### src/rtl/cypher_detector_param.sv
// Digit-serial code checker: compares strobed digits against a captured cypher,
// keeps a running sum, counts consecutive failures and locks out after MAX_FAIL.
module cypher_detector_param #(
    parameter int unsigned DIGIT_W     = 4,
    parameter int unsigned NUM_DIGITS  = 4,
    parameter int unsigned SUM_W       = 8,
    parameter int unsigned MAX_FAIL    = 3,
    parameter int unsigned LOCK_CYCLES = 16
) (
    input  logic                            clock,
    input  logic                            reset,
    input  logic [DIGIT_W*NUM_DIGITS-1:0]   cypher,
    input  logic [DIGIT_W-1:0]              num,
    input  logic                            read,
    input  logic                            clear,
    output logic [SUM_W-1:0]                sum,
    output logic                            right,
    output logic                            wrong,
    output logic                            locked,
    output logic [$clog2(MAX_FAIL+1)-1:0]   fail_count
);

    localparam int unsigned IW = $clog2(NUM_DIGITS);
    localparam int unsigned FW = $clog2(MAX_FAIL + 1);
    localparam int unsigned LW = (LOCK_CYCLES > 1) ? $clog2(LOCK_CYCLES) : 1;

    localparam logic [1:0] S_IDLE   = 2'd0;
    localparam logic [1:0] S_ENTRY  = 2'd1;
    localparam logic [1:0] S_RIGHT  = 2'd2;
    localparam logic [1:0] S_LOCKED = 2'd3;

    logic [1:0]                      state_q, state_d;
    logic [IW-1:0]                   idx_q, idx_d;
    logic                            mismatch_q, mismatch_d;
    logic [DIGIT_W*NUM_DIGITS-1:0]   cypher_q, cypher_d;
    logic [LW-1:0]                   lock_cnt_q, lock_cnt_d;
    logic [SUM_W-1:0]                sum_q, sum_d;
    logic                            right_q, right_d;
    logic                            wrong_q, wrong_d;
    logic                            locked_q, locked_d;
    logic [FW-1:0]                   fail_q, fail_d;
    logic [FW-1:0]                   fail_inc;
    logic [DIGIT_W-1:0]              digit_k;
    logic                            digit_ne;

    // Digit 0 lives in the most-significant slice of the captured cypher.
    always_comb begin
        digit_k = '0;
        for (int unsigned i = 0; i < NUM_DIGITS; i++) begin
            if (idx_q == IW'(i)) begin
                digit_k = cypher_q[(NUM_DIGITS-1-i)*DIGIT_W +: DIGIT_W];
            end
        end
    end

    assign digit_ne = (num != digit_k);
    assign fail_inc = fail_q + FW'(1);

    always_comb begin
        state_d    = state_q;
        idx_d      = idx_q;
        mismatch_d = mismatch_q;
        cypher_d   = cypher_q;
        lock_cnt_d = lock_cnt_q;
        sum_d      = sum_q;
        right_d    = right_q;
        wrong_d    = 1'b0;
        locked_d   = locked_q;
        fail_d     = fail_q;

        case (state_q)
            S_IDLE, S_RIGHT: begin
                if (clear) begin
                    state_d = S_IDLE;
                    right_d = 1'b0;
                end else if (read) begin
                    cypher_d   = cypher;
                    sum_d      = SUM_W'(num);
                    idx_d      = IW'(1);
                    mismatch_d = (num != cypher[DIGIT_W*NUM_DIGITS-1 -: DIGIT_W]);
                    right_d    = 1'b0;
                    state_d    = S_ENTRY;
                end
            end
            S_ENTRY: begin
                if (clear) begin
                    state_d    = S_IDLE;
                    sum_d      = '0;
                    idx_d      = '0;
                    mismatch_d = 1'b0;
                end else if (read) begin
                    sum_d = sum_q + SUM_W'(num);
                    if (idx_q == IW'(NUM_DIGITS - 1)) begin
                        idx_d      = '0;
                        mismatch_d = 1'b0;
                        if (!(mismatch_q || digit_ne)) begin
                            state_d = S_RIGHT;
                            right_d = 1'b1;
                            fail_d  = '0;
                        end else begin
                            wrong_d = 1'b1;
                            fail_d  = fail_inc;
                            if (fail_inc == FW'(MAX_FAIL)) begin
                                state_d    = S_LOCKED;
                                locked_d   = 1'b1;
                                lock_cnt_d = LW'(LOCK_CYCLES - 1);
                            end else begin
                                state_d = S_IDLE;
                            end
                        end
                    end else begin
                        idx_d      = idx_q + IW'(1);
                        mismatch_d = mismatch_q | digit_ne;
                    end
                end
            end
            S_LOCKED: begin
                // Counter is loaded with LOCK_CYCLES-1 so locked spans exactly LOCK_CYCLES cycles.
                if (lock_cnt_q == '0) begin
                    state_d  = S_IDLE;
                    locked_d = 1'b0;
                    fail_d   = '0;
                end else begin
                    lock_cnt_d = lock_cnt_q - LW'(1);
                end
            end
            default: state_d = S_IDLE;
        endcase
    end

    always_ff @(posedge clock or posedge reset) begin
        if (reset) begin
            state_q    <= S_IDLE;
            idx_q      <= '0;
            mismatch_q <= 1'b0;
            cypher_q   <= '0;
            lock_cnt_q <= '0;
            sum_q      <= '0;
            right_q    <= 1'b0;
            wrong_q    <= 1'b0;
            locked_q   <= 1'b0;
            fail_q     <= '0;
        end else begin
            state_q    <= state_d;
            idx_q      <= idx_d;
            mismatch_q <= mismatch_d;
            cypher_q   <= cypher_d;
            lock_cnt_q <= lock_cnt_d;
            sum_q      <= sum_d;
            right_q    <= right_d;
            wrong_q    <= wrong_d;
            locked_q   <= locked_d;
            fail_q     <= fail_d;
        end
    end

    assign sum        = sum_q;
    assign right      = right_q;
    assign wrong      = wrong_q;
    assign locked     = locked_q;
    assign fail_count = fail_q;

endmodule

### config.mk
export PLATFORM = ihp-sg13g2
export DESIGN_NAME = cypher_detector_param
export DESIGN_NICKNAME = d
export VERILOG_FILES = /design/src/rtl/cypher_detector_param.sv
export SDC_FILE = /design/constraint.sdc
export NUM_CORES = 1
export LEC_CHECK = 0
export BUFFER_PORTS_ARGS = -buffer_cell sg13g2_buf_2
export CAP_MARGIN = 10
export CORE_MARGIN = 20
export CORE_UTILIZATION = 48
export DETAILED_ROUTE_END_ITERATION = 16
export GPL_TIMING_DRIVEN = 0
export PLACE_DENSITY = 0.69
export SYNTH_ARGS = -nofsm -noshare
export SYNTH_HDL_FRONTEND = slang
export SYNTH_SLANG_ARGS = --single-unit
### constraint.sdc
create_clock -name clock -period 1.6 [get_ports clock]
set_clock_uncertainty 0.15 [all_clocks]
set_input_delay 0.16 -clock clock [delete_from_list [all_inputs] [get_ports clock]]
set_output_delay 0.16 -clock clock [all_outputs]
set_load 0.03 [all_outputs]
==> results of run 1 <==
-- critical path: stages, from the launching register on --
cell and delay, ps:
dfrbpq_2 200, buf_8 80, buf_8 80, mux2_1 170, xnor2_1 100, a22oi_1 100, or4_1 140, buf_8 90
nand3_1 140, buf_1 110, o21ai_1 30
-- flip-flops by register name, indices dropped and copies added, names as in the netlist --
signal and cells:
sum 8, wrong 1, fail_count 2, mismatch_q 1, cypher_q 16, idx_q 2, state_q 2, locked 1
lock_cnt_q 4, right 1
-- per-layer routing --
metal	global-route usage [%]	up-vias	part of all wire [%]
Metal4	0	0	2.7
Metal1	-	950	-
Metal2	15.9	801	53
Metal5	0	-	0
Metal3	9.63	41	45
-- layout make-up --
class / instances / area [um2] / area share [%]
Clock inverter: 2 / 10.9 / 0.230
Inverter: 11 / 59.9 / 1.26
Timing Repair Buffer: 68 / 760 / 16.0
Clock buffer: 9 / 131 / 2.76
Buffer: 11 / 138 / 2.91
Sequential cell: 38 / 1860 / 39.3
Multi-Input combinational cell: 157 / 1780 / 37.5
-- through the flow --
stage               setup WS, ps  hold WS [ps]
floorplan                    267           108
global placement            92.1           129
detailed placement          -252           134
CTS                        -13.1          4.41
global route                4.66          7.71
finish                      89.5          19.2
-- cell usage in the layout, fill, tap and decap left out, drive strengths merged --
cell / netlist / routed
o21ai: 20 / 20
mux2: 20 / 20
mux4: 3 / 3
nand2: 15 / 15
buf: 12 / 71
a21o: 1 / 1
nor4: 3 / 3
inv: 11 / 13
a21oi: 14 / 14
nand3b: 2 / 2
or2: 2 / 2
nor2b: 5 / 5
xnor2: 9 / 9
xor2: 4 / 4
or4: 2 / 2
dlygate4sd3: 0 / 17
dfrbpq: 38 / 38
a221oi: 1 / 1
a22oi: 10 / 10
nor2: 19 / 19
nand2b: 5 / 5
nand3: 4 / 4
nand4: 1 / 1
nor3: 10 / 10
and2: 5 / 5
and3: 2 / 2
-- final timing paths --
| path | slack, ps | to |
|---|---|---|
| setup / recovery | 90 | lock_cnt_q[3]$_DFFE_PP0P_ |
| hold / removal | 20 | sum[0]$_DFFE_PP0P_ |
| hold reg to reg | 140 | right$_DFFE_PP0P_ |
| setup reg to reg | 90 | lock_cnt_q[3]$_DFFE_PP0P_ |
| min in group asynchronous | 140 | locked$_DFFE_PP0P_ |
| max in group asynchronous | 610 | cypher_q[3]$_DFFE_PP0P_ |
-- where the power goes --
part / internal, mW / switching [mW]
combinational: 0.625 / 0.558
clock: 0.210 / 0.221
sequential: 1.76 / 0.156
-- cell families after synthesis --
logic type / after synthesis / share of synthesized area, %
AND/OR/NAND/NOR: 75 / 17.2
AO/OA/AOI/OAI: 46 / 11.6
flip-flops: 38 / 48.2
multiplexers: 23 / 12.4
buffers and inverters: 23 / 5.73
XOR/XNOR: 13 / 4.89
-- timing repair --
item,4_1_cts,5_1_grt
resized for setup,8,4
setup buffers,0,4
hold endpoints to repair,17,0
setup endpoints to repair,19,20
hold buffers,17,0
pin swaps,2,5
==> results.md, run 1 <==
* RSZ-0062 raised after global routing: no
* CTS tree: done
* RePlAce Congestion at 0.497
* Count leader, synth: dfrbpq_1
* Setup tns final at 0 ps
* Ys flop type: dfrbpq_1
* Worst Setup SP: idx_q[0]$_DFFE_PP0P_
* Area after DPL at 4260 um2
* # rows at 23
* DRC errors left at 0
* Tmin final at 1510 ps
* Final std cells w/o fill at 296
* Nets at 320
* Synth cell types at 30
* Worst-path clk slew at 40 ps
* Crit. End Element: register
* Sequential fraction of the synthesis area at 48.2%
* Port bufs at 33
* Hold Crit Depth at 3
* Endpoints failing setup at 0
* First-pass GRT wire length at 11.6 mm
* YS warnings at 1
* Inst Count DP at 265
* Worst vdd ir at 6930 uV
* Seq cells post-synth at 38
* CP Launch Type: register
* Initial Utilization at 49.7%
* Max-fanout violation count at 0
* FF-to-FF Start: idx_q[0]$_DFFE_PP0P_
* Mapped Nets at 242
* GRT Resource Usage Total at 6.19%
* Die Height at 130 um
* Outcome: finished clean
* DR iter-0 viols at 61
* Mapped Avg Cell Area at 17.7 um2
* CTS Root Cell: buf_4
* Type of the most critical hold path: in -> reg
* Reg2reg path depth at 10
* Area leader, netlist: dfrbpq_1
* Highest clock rate at 662 MHz
* GR Overflow Total at 0
* Leak at 220 nW
* CP max FO at 8
* Vias post-DR at 1792
* Metal2 Wirelength at 3.86 mm
* Final hold vios at 0
* HPWL Detailed at 5.43 mm
* Max cap viols at 0
* FILL cells at 401
* Util after Layout at 61.1%
* Kind of critical path: reg -> reg
* Least-Margin Pin Slew at 322 ps
* Worst relative slew slack at 87.2%
* Share of layout cells above drive strength 1 at 19.9%
* WL Metal4 at 197 um
* Pwr per Cell Area at 745 nW/um2
* Depth of the CTS H-tree at 3
* TAP cells at 0
* Diode count at 0
* Fin crit share at 94.4%
* Synth top area cells: dfrbpq_1 (48%), mux2_1 (9.4%), o21ai_1 (4.7%), nor2_1 (3.6%), xnor2_1 (3.4%)
* I/O pin cnt at 37
* Core area at 7760 um2
* Design area at 4740 um2
* Clock Path Buffers at 2
* Share of the synthesized area in the top cell type at 48.2%
* Avg WL per Cell at 24.7 um
* DRT Pass-1 Iters at 4
* Final Power at 3.53 mW
* Synth cell count leaders: dfrbpq_1 (38), mux2_1 (20), o21ai_1 (20), nor2_1 (19), nand2_1 (14)
* Via/cell ratio at 6.05
* Initial antenna violation count at 0
* Routed Antenna Nets at 0
* Pins Over Slew Limit at 0
* Largest net degree at the start of global routing at 9
* Routed WL at 7.32 mm
* Vias in the first global route at 1865
* Critical Path RT at 1550 ps
* Cell Area, Synth at 3860 um2
* Wire length on Metal3 at 3.26 mm
* Die Area at 16800 um2
* HP Start: num[0]
* Clock Sinks at 38
* Crit path DAT at 1460 ps
* Post-Syn Instances at 218
* Worst-Skew Late Latency at 230 ps
* Die width at 130 um
* Number of CTS-inserted buffers at 9
* Area delta synth->final at 22.8%
Note: power is estimated with default switching activity, not from simulation.
==> run 2: changes to the inputs <==
- PLACE_DENSITY: 0.69 -> 0.7
==> run 2 against run 1 <==
Net effect: hold slack worse by 2.5 ps; sequential share of layout area fell by 0.34 points; clock power barely moved; combinational power is 3% higher; flip-flop and latch count unchanged.
==> results.md, run 2 (same netlist as run 1, synthesis figures left out) <==
* CP Launch Type: register
* TAP cells at 0 (unchanged)
* Gr busiest metal: Metal2
* Hold worst-path end: sum[0]$_DFFE_PP0P_
* Largest net degree at the start of global routing at 9 (unchanged)
* Largest delay share family, worst path: buffers and inverters
* Hold_ws at 16.7 ps (-2.46 ps)
* Outcome: finished clean
* Area delta synth->final at 23.9%
* GRT Resource Usage Total at 6.07% (-0.11 points)
* Highest clock rate at 657 MHz (-0.69%)
* Endpoints failing setup at 0 (unchanged)
* Crit. End Element: register
* DRT Pass-1 Iters at 4 (unchanged)
* Setup tns final at 0 ps (unchanged)
* HPWL Detailed at 5.27 mm (-2.9%)
* Reg2reg path depth at 9 (-1)
* Worst reg2reg path endpoint: locked$_DFFE_PP0P_
* I/O pin cnt at 37 (unchanged)
* Die Height at 130 um (unchanged)
* Crit path DAT at 1460 ps (about the same)
* CP max stage delay at 230 ps (+30 ps)
* Slowest stage cell, crit path: or4_1
* RSZ-0062 raised after global routing: no
* Pins Over Slew Limit at 0 (unchanged)
* Hold Crit Depth at 3 (unchanged)
* Depth of the CTS H-tree at 3 (unchanged)
* Leak at 218 nW (-1.0%)
* Die width at 130 um (unchanged)
* Most common cell after layout, fill and taps aside: buf_2
* DRC errors left at 0 (unchanged)
* Vias in the first global route at 1830 (-1.9%)
* Final std cells w/o fill at 296 (unchanged)
* Routing usage on Metal4 at 0% (unchanged)
* FILL cells at 405 (+1.0%)
* Clock Path Buffers at 2 (unchanged)
* Kind of critical path: reg -> reg
* First-pass GRT wire length at 11.5 mm (-1.5%)
* CP max FO at 8 (unchanged)
* FF-to-FF Start: idx_q[0]$_DFFE_PP0P_
* Nets at 320 (unchanged)
* Via/cell ratio at 5.95 (-1.7%)
* Core area at 7760 um2 (unchanged)
* Pwr per Cell Area at 746 nW/um2 (+0.14%)
* Final hold vios at 0 (unchanged)
* Number of CTS-inserted buffers at 9 (unchanged)
* GR Util Metal3 at 9.41% (-0.23 points)
* Avg WL per Cell at 24.4 um (-1.4%)
* Routed Antenna Nets at 0 (unchanged)
* DR iter-0 viols at 93 (+52%)
* Max cap viols at 0 (unchanged)
* Most frequent cells in the layout: buf_2 (40), dfrbpq_1 (37), mux2_1 (20), o21ai_1 (20), nor2_1 (18)
* CTS tree: done
* Initial antenna violation count at 0 (unchanged)
* GR Overflow Total at 0 (unchanged)
* Util after Layout at 61.6% (+0.54 points)
* Worst path cell trace: buf_8 > buf_16 > mux4_1 > xor2_1 > or4_1 > buf_8 > buf_8 > nand3_1 > a22oi_1
* Routed WL at 7.21 mm (-1.4%)
* CTS Root Cell: buf_4
* Tmin final at 1520 ps (+10.5 ps)
* Worst vdd ir at 6010 uV (-13%)
* WP buf/inv at 4 (unchanged)
* RePlAce Congestion at 0.500 (+0.60%)
* Register with the most flip-flops: cypher_q
* Max-fanout violation count at 0 (unchanged)
* Inst Count DP at 265 (unchanged)
* # rows at 23 (unchanged)
* Largest register FFs at 16 (unchanged)
* Share of layout cells above drive strength 1 at 20.6% (+0.68 points)
* Die Area at 16800 um2 (unchanged)
* HP Start: num[0]
* R2R Setup Slk at 80 ps (about the same)
* Least-Margin Pin Slew at 353 ps (+31.6 ps)
* Worst relative slew slack at 85.9% (-1.3 points)
* Critical Path RT at 1540 ps (about the same)
* Diode count at 0 (unchanged)
* Worst-Skew Late Latency at 230 ps (about the same)
* Metal2 usage at 15.7% (-0.22 points)
* Worst-path clk slew at 40 ps (about the same)
* Initial Utilization at 49.7% (unchanged)
* Vias post-DR at 1761 (-1.7%)
* Fin crit share at 95.1% (+0.66 points)
* Port bufs at 33 (unchanged)
* Most common cell on crit path: buf_8
* Clock Sinks at 38 (unchanged)
* Type of the most critical hold path: in -> reg
-- run 2: cell types whose count changed in the layout (fill, tap and decap cells not counted) --
cell    previous run  this run
nor2_1            19        18
buf_1             16        15
buf_16             0         1
nor2_2             0         1
-- run 2: worst max-delay path by stage --
| stage | cells after the start | slack, ps | end | start |
|---|---|---|---|---|
| floorplan | 6 | 270 | sum[7]$_DFFE_PP0P_ | sum[1]$_DFFE_PP0P_ |
| global placement | 2 | 80 | lock_cnt_q[3]$_DFFE_PP0P_ | reset |
| finish | 9 | 80 | locked$_DFFE_PP0P_ | idx_q[0]$_DFFE_PP0P_ |
| global route | 10 | 0.7 | locked$_DFFE_PP0P_ | idx_q[0]$_DFFE_PP0P_ |
| CTS | 9 | 9 | locked$_DFFE_PP0P_ | idx_q[1]$_DFFE_PP0P_ |
| detailed placement | 10 | -250 | locked$_DFFE_PP0P_ | idx_q[0]$_DFFE_PP0P_ |
-- run 2: power by group --
| part | switching [mW] | internal (mW) |
|---|---|---|
| registers | 0.152 | 1.76 |
| logic | 0.560 | 0.664 |
| clock network | 0.220 | 0.210 |
-- run 2: worst register-to-register path, stage by stage (launching register included) --
cell and delay (ps):
dfrbpq_2 200, buf_8 80, buf_16 70, mux4_1 220, xor2_1 100, or4_1 230
buf_8 90, buf_8 80, nand3_1 90, a22oi_1 80
-- run 2: per-stage QoR --
stage | total power, mW | cell area [um2] | setup slack, ps
2_1_floorplan | 2.74 | 3860 | 267
3_3_place_gp | 2.97 | 4160 | 82.6
3_5_place_dp | 3.02 | 4260 | -251
4_1_cts | 3.51 | 4720 | 8.73
5_1_grt | 3.75 | 4780 | 0.733
6_report | 3.57 | 4780 | 78.9
-- run 2: timing repair --
action | CTS | global route
setup buffers | 0 | 3
pin swaps | 1 | 4
resized for setup | 9 | 5
gates cloned | 0 | 0
hold buffers | 17 | 0
endpoints found under the setup margin | 19 | 20
hold endpoints to repair | 17 | 0
-- run 2: layout make-up --
class | instances | area, um2 | share of cell area (%)
sequential | 38 | 1860 | 39.0
multi-input combinational | 157 | 1780 | 37.3
timing repair buffer | 67 | 775 | 16.2
buffer | 12 | 161 | 3.38
clock buffer | 9 | 131 | 2.73
inverter | 11 | 59.9 | 1.25
clock inverter | 2 | 10.9 | 0.228
-- run 2: per-layer routing --
| layer | part of all wire [%] | up-vias | wire length [um] |
|---|---|---|---|
| Metal5 | 0 | - | 0 |
| Metal2 | 56 | 796 | 4010 |
| Metal1 | - | 953 | - |
| Metal3 | 44 | 12 | 3150 |
| Metal4 | 0.78 | 0 | 56 |
==> run 3: changes to the inputs <==
- CORE_MARGIN: 20 -> not set
- GPL_TIMING_DRIVEN: 0 -> not set
==> run 3 against run 2 <==
Net effect: via count increased by 1.4%; utilization is 2.3 points lower; clock power shrank 1%; sequential share of layout area increased by 1.5 points.
==> results.md, run 3 (same netlist as run 1, synthesis figures left out) <==
* Worst path cell trace: mux4_1 > xor2_1 > or4_1 > nand3_1 > buf_2 > a22oi_1
* HPWL Detailed at 5.32 mm (+0.95%)
* Area occupied by registers at 1860 um2 (about the same)
* GRT Resource Usage Total at 6.63% (+0.56 points)
* Kind of critical path: reg -> reg
* CP max stage delay at 330 ps (+100 ps)
* Most common cell after layout, fill and taps aside: buf_2
* Clock Sinks at 38 (unchanged)
* Final hold vios at 0 (unchanged)
* Port bufs at 36 (+9.1%)
* Nets at 314 (-1.9%)
* Largest net degree at the start of global routing at 9 (unchanged)
* Pins Over Slew Limit at 0 (unchanged)
* Setup tns final at 0 ps (unchanged)
* Worst-path clk slew at 40 ps (about the same)
* CTS tree: done
* Leak at 222 nW (+2.0%)
* Type of the most critical hold path: in -> reg
* Worst-Skew Late Latency at 230 ps (about the same)
* Reg2reg path depth at 6 (-3)
* Area of the multi-input gates at 1790 um2 (+0.20%)
* CTS Root Cell: buf_4
* HP Start: num[3]
* RePlAce Congestion at 0.504 (+0.72%)
* CP Launch Type: register
* Hold Crit Depth at 3 (unchanged)
* Core area at 7760 um2 (unchanged)
* DRT Pass-1 Iters at 4 (unchanged)
* Initial Utilization at 49.7% (unchanged)
* Hold worst-path end: sum[3]$_DFFE_PP0P_
* DR iter-0 viols at 70 (-25%)
* Routed WL at 7.15 mm (-0.91%)
* Die Area at 15500 um2 (-7.6%)
* Share of layout cells above drive strength 1 at 19.0% (-1.6 points)
* Depth of the CTS H-tree at 3 (unchanged)
* Number of CTS-inserted buffers at 9 (unchanged)
* Crit. End Element: register
* FF-to-FF Start: idx_q[0]$_DFFE_PP0P_
* Pwr per Cell Area at 741 nW/um2 (-0.79%)
* DRC errors left at 0 (unchanged)
* Largest register FFs at 16 (unchanged)
* I/O pin cnt at 37 (unchanged)
* Die Height at 125 um (-3.9%)
* Final Power at 3.41 mW (-4.5%)
* Design area at 4600 um2 (-3.7%)
* Worst vdd ir at 6240 uV (+3.9%)
* Fin crit share at 95.5% (+0.47 points)
* RSZ-0062 raised after global routing: no
* Via/cell ratio at 6.16 (+3.5%)
* Highest clock rate at 654 MHz (-0.49%)
* Area delta synth->final at 19.3%
* Crit path DAT at 1480 ps (+20 ps)
* First-pass GRT wire length at 11.3 mm (-1.3%)
* Vias in the first global route at 1899 (+3.8%)
* CP max FO at 8 (unchanged)
* Pre-CTS WS at 106 ps (+357 ps)
* Util after Layout at 59.3% (-2.3 points)
* Die width at 125 um (-3.9%)
* Diode count at 0 (unchanged)
* Avg WL per Cell at 24.6 um (+1.1%)
* PnR worst setup slack at 71.4 ps (-7.53 ps)
* Max-fanout violation count at 0 (unchanged)
* Worst reg2reg path endpoint: locked$_DFFE_PP0P_
* R2R Setup Slk at 70 ps (about the same)
* Area after DPL at 4190 um2 (-1.8%)
* Routed Antenna Nets at 0 (unchanged)
* Tmin final at 1530 ps (+7.53 ps)
* Slowest stage cell, crit path: or4_1
* Most frequent cells in the layout: buf_2 (41), dfrbpq_1 (38), mux2_1 (20), o21ai_1 (20), nor2_1 (19)
* TAP cells at 0 (unchanged)
* Worst relative slew slack at 86.4% (+0.47 points)
* # rows at 23 (unchanged)
* Register with the most flip-flops: cypher_q
* Least-Margin Pin Slew at 342 ps (-11.9 ps)
* Clock Path Buffers at 2 (unchanged)
* Outcome: finished clean
* GR Overflow Total at 0 (unchanged)
* Max cap viols at 0 (unchanged)
* Initial antenna violation count at 0 (unchanged)
* FILL cells at 424 (+4.7%)
* Vias post-DR at 1786 (+1.4%)
* Endpoints failing setup at 0 (unchanged)
* Critical Path RT at 1550 ps (about the same)
[run 3: cell types whose count changed in the layout (fill, tap and decap cells not counted), sizes merged]
cell         previous run  this run
buf                    71        66
dlygate4sd3            17        16
[run 3: how the worst max path moves through the flow]
stage                                     from                        end  slack, ps
after floorplan             sum[1]$_DFFE_PP0P_         sum[7]$_DFFE_PP0P_        270
after global placement    idx_q[0]$_DFFE_PP0P_         locked$_DFFE_PP0P_        160
after detailed placement  idx_q[0]$_DFFE_PP0P_         locked$_DFFE_PP0P_        110
after CTS                 idx_q[0]$_DFFE_PP0P_         locked$_DFFE_PP0P_         80
after global routing      idx_q[0]$_DFFE_PP0P_  fail_count[1]$_DFFE_PP0P_          4
final                     idx_q[0]$_DFFE_PP0P_         locked$_DFFE_PP0P_         70
[run 3: power breakdown]
part           switching [mW]  internal (mW)  total, mW
sequential              0.193           1.76       1.96
combinational           0.497          0.532       1.03
clock                   0.215          0.210      0.425
total                   0.906           2.50       3.41
[run 3: worst max-delay path: cells and delay by family (launching register included)]
kind | cells | cell delay (ps)
AO/OA/AOI/OAI | 1 | 70
XOR/XNOR | 1 | 110
buffers and inverters | 1 | 100
flip-flops | 1 | 300
multiplexers | 1 | 290
AND/OR/NAND/NOR | 2 | 400
[run 3: layout make-up]
type	count	share of cell area, %
Sequential cell	38	40.4
Multi-Input combinational cell	157	38.8
Inverter	11	1.30
Clock buffer	9	2.84
Clock inverter	2	0.236
Timing Repair Buffer	73	16.4
[run 3: layer usage]
metal / wire [um] / vias up / global-route usage, %
Metal5: 0 / - / 0
Metal4: 109 / 0 / 0
Metal3: 3190 / 31 / 10.5
Metal2: 3850 / 817 / 16.8
Metal1: - / 938 / -
[run 3: stage by stage]
step / hold WS [ps] / cells
3_5_place_dp: 131 / 262
3_3_place_gp: 127 / 262
2_1_floorplan: 108 / 218
4_1_cts: 45.7 / 289
5_1_grt: 38.5 / 290
6_report: 57.3 / 290
[run 3: repair_timing]
item                                   CTS  global route
resized for setup                        0             1
setup buffers                            0             1
hold buffers                            16             0
setup endpoints to repair                0             2
endpoints found under the hold margin   16             0
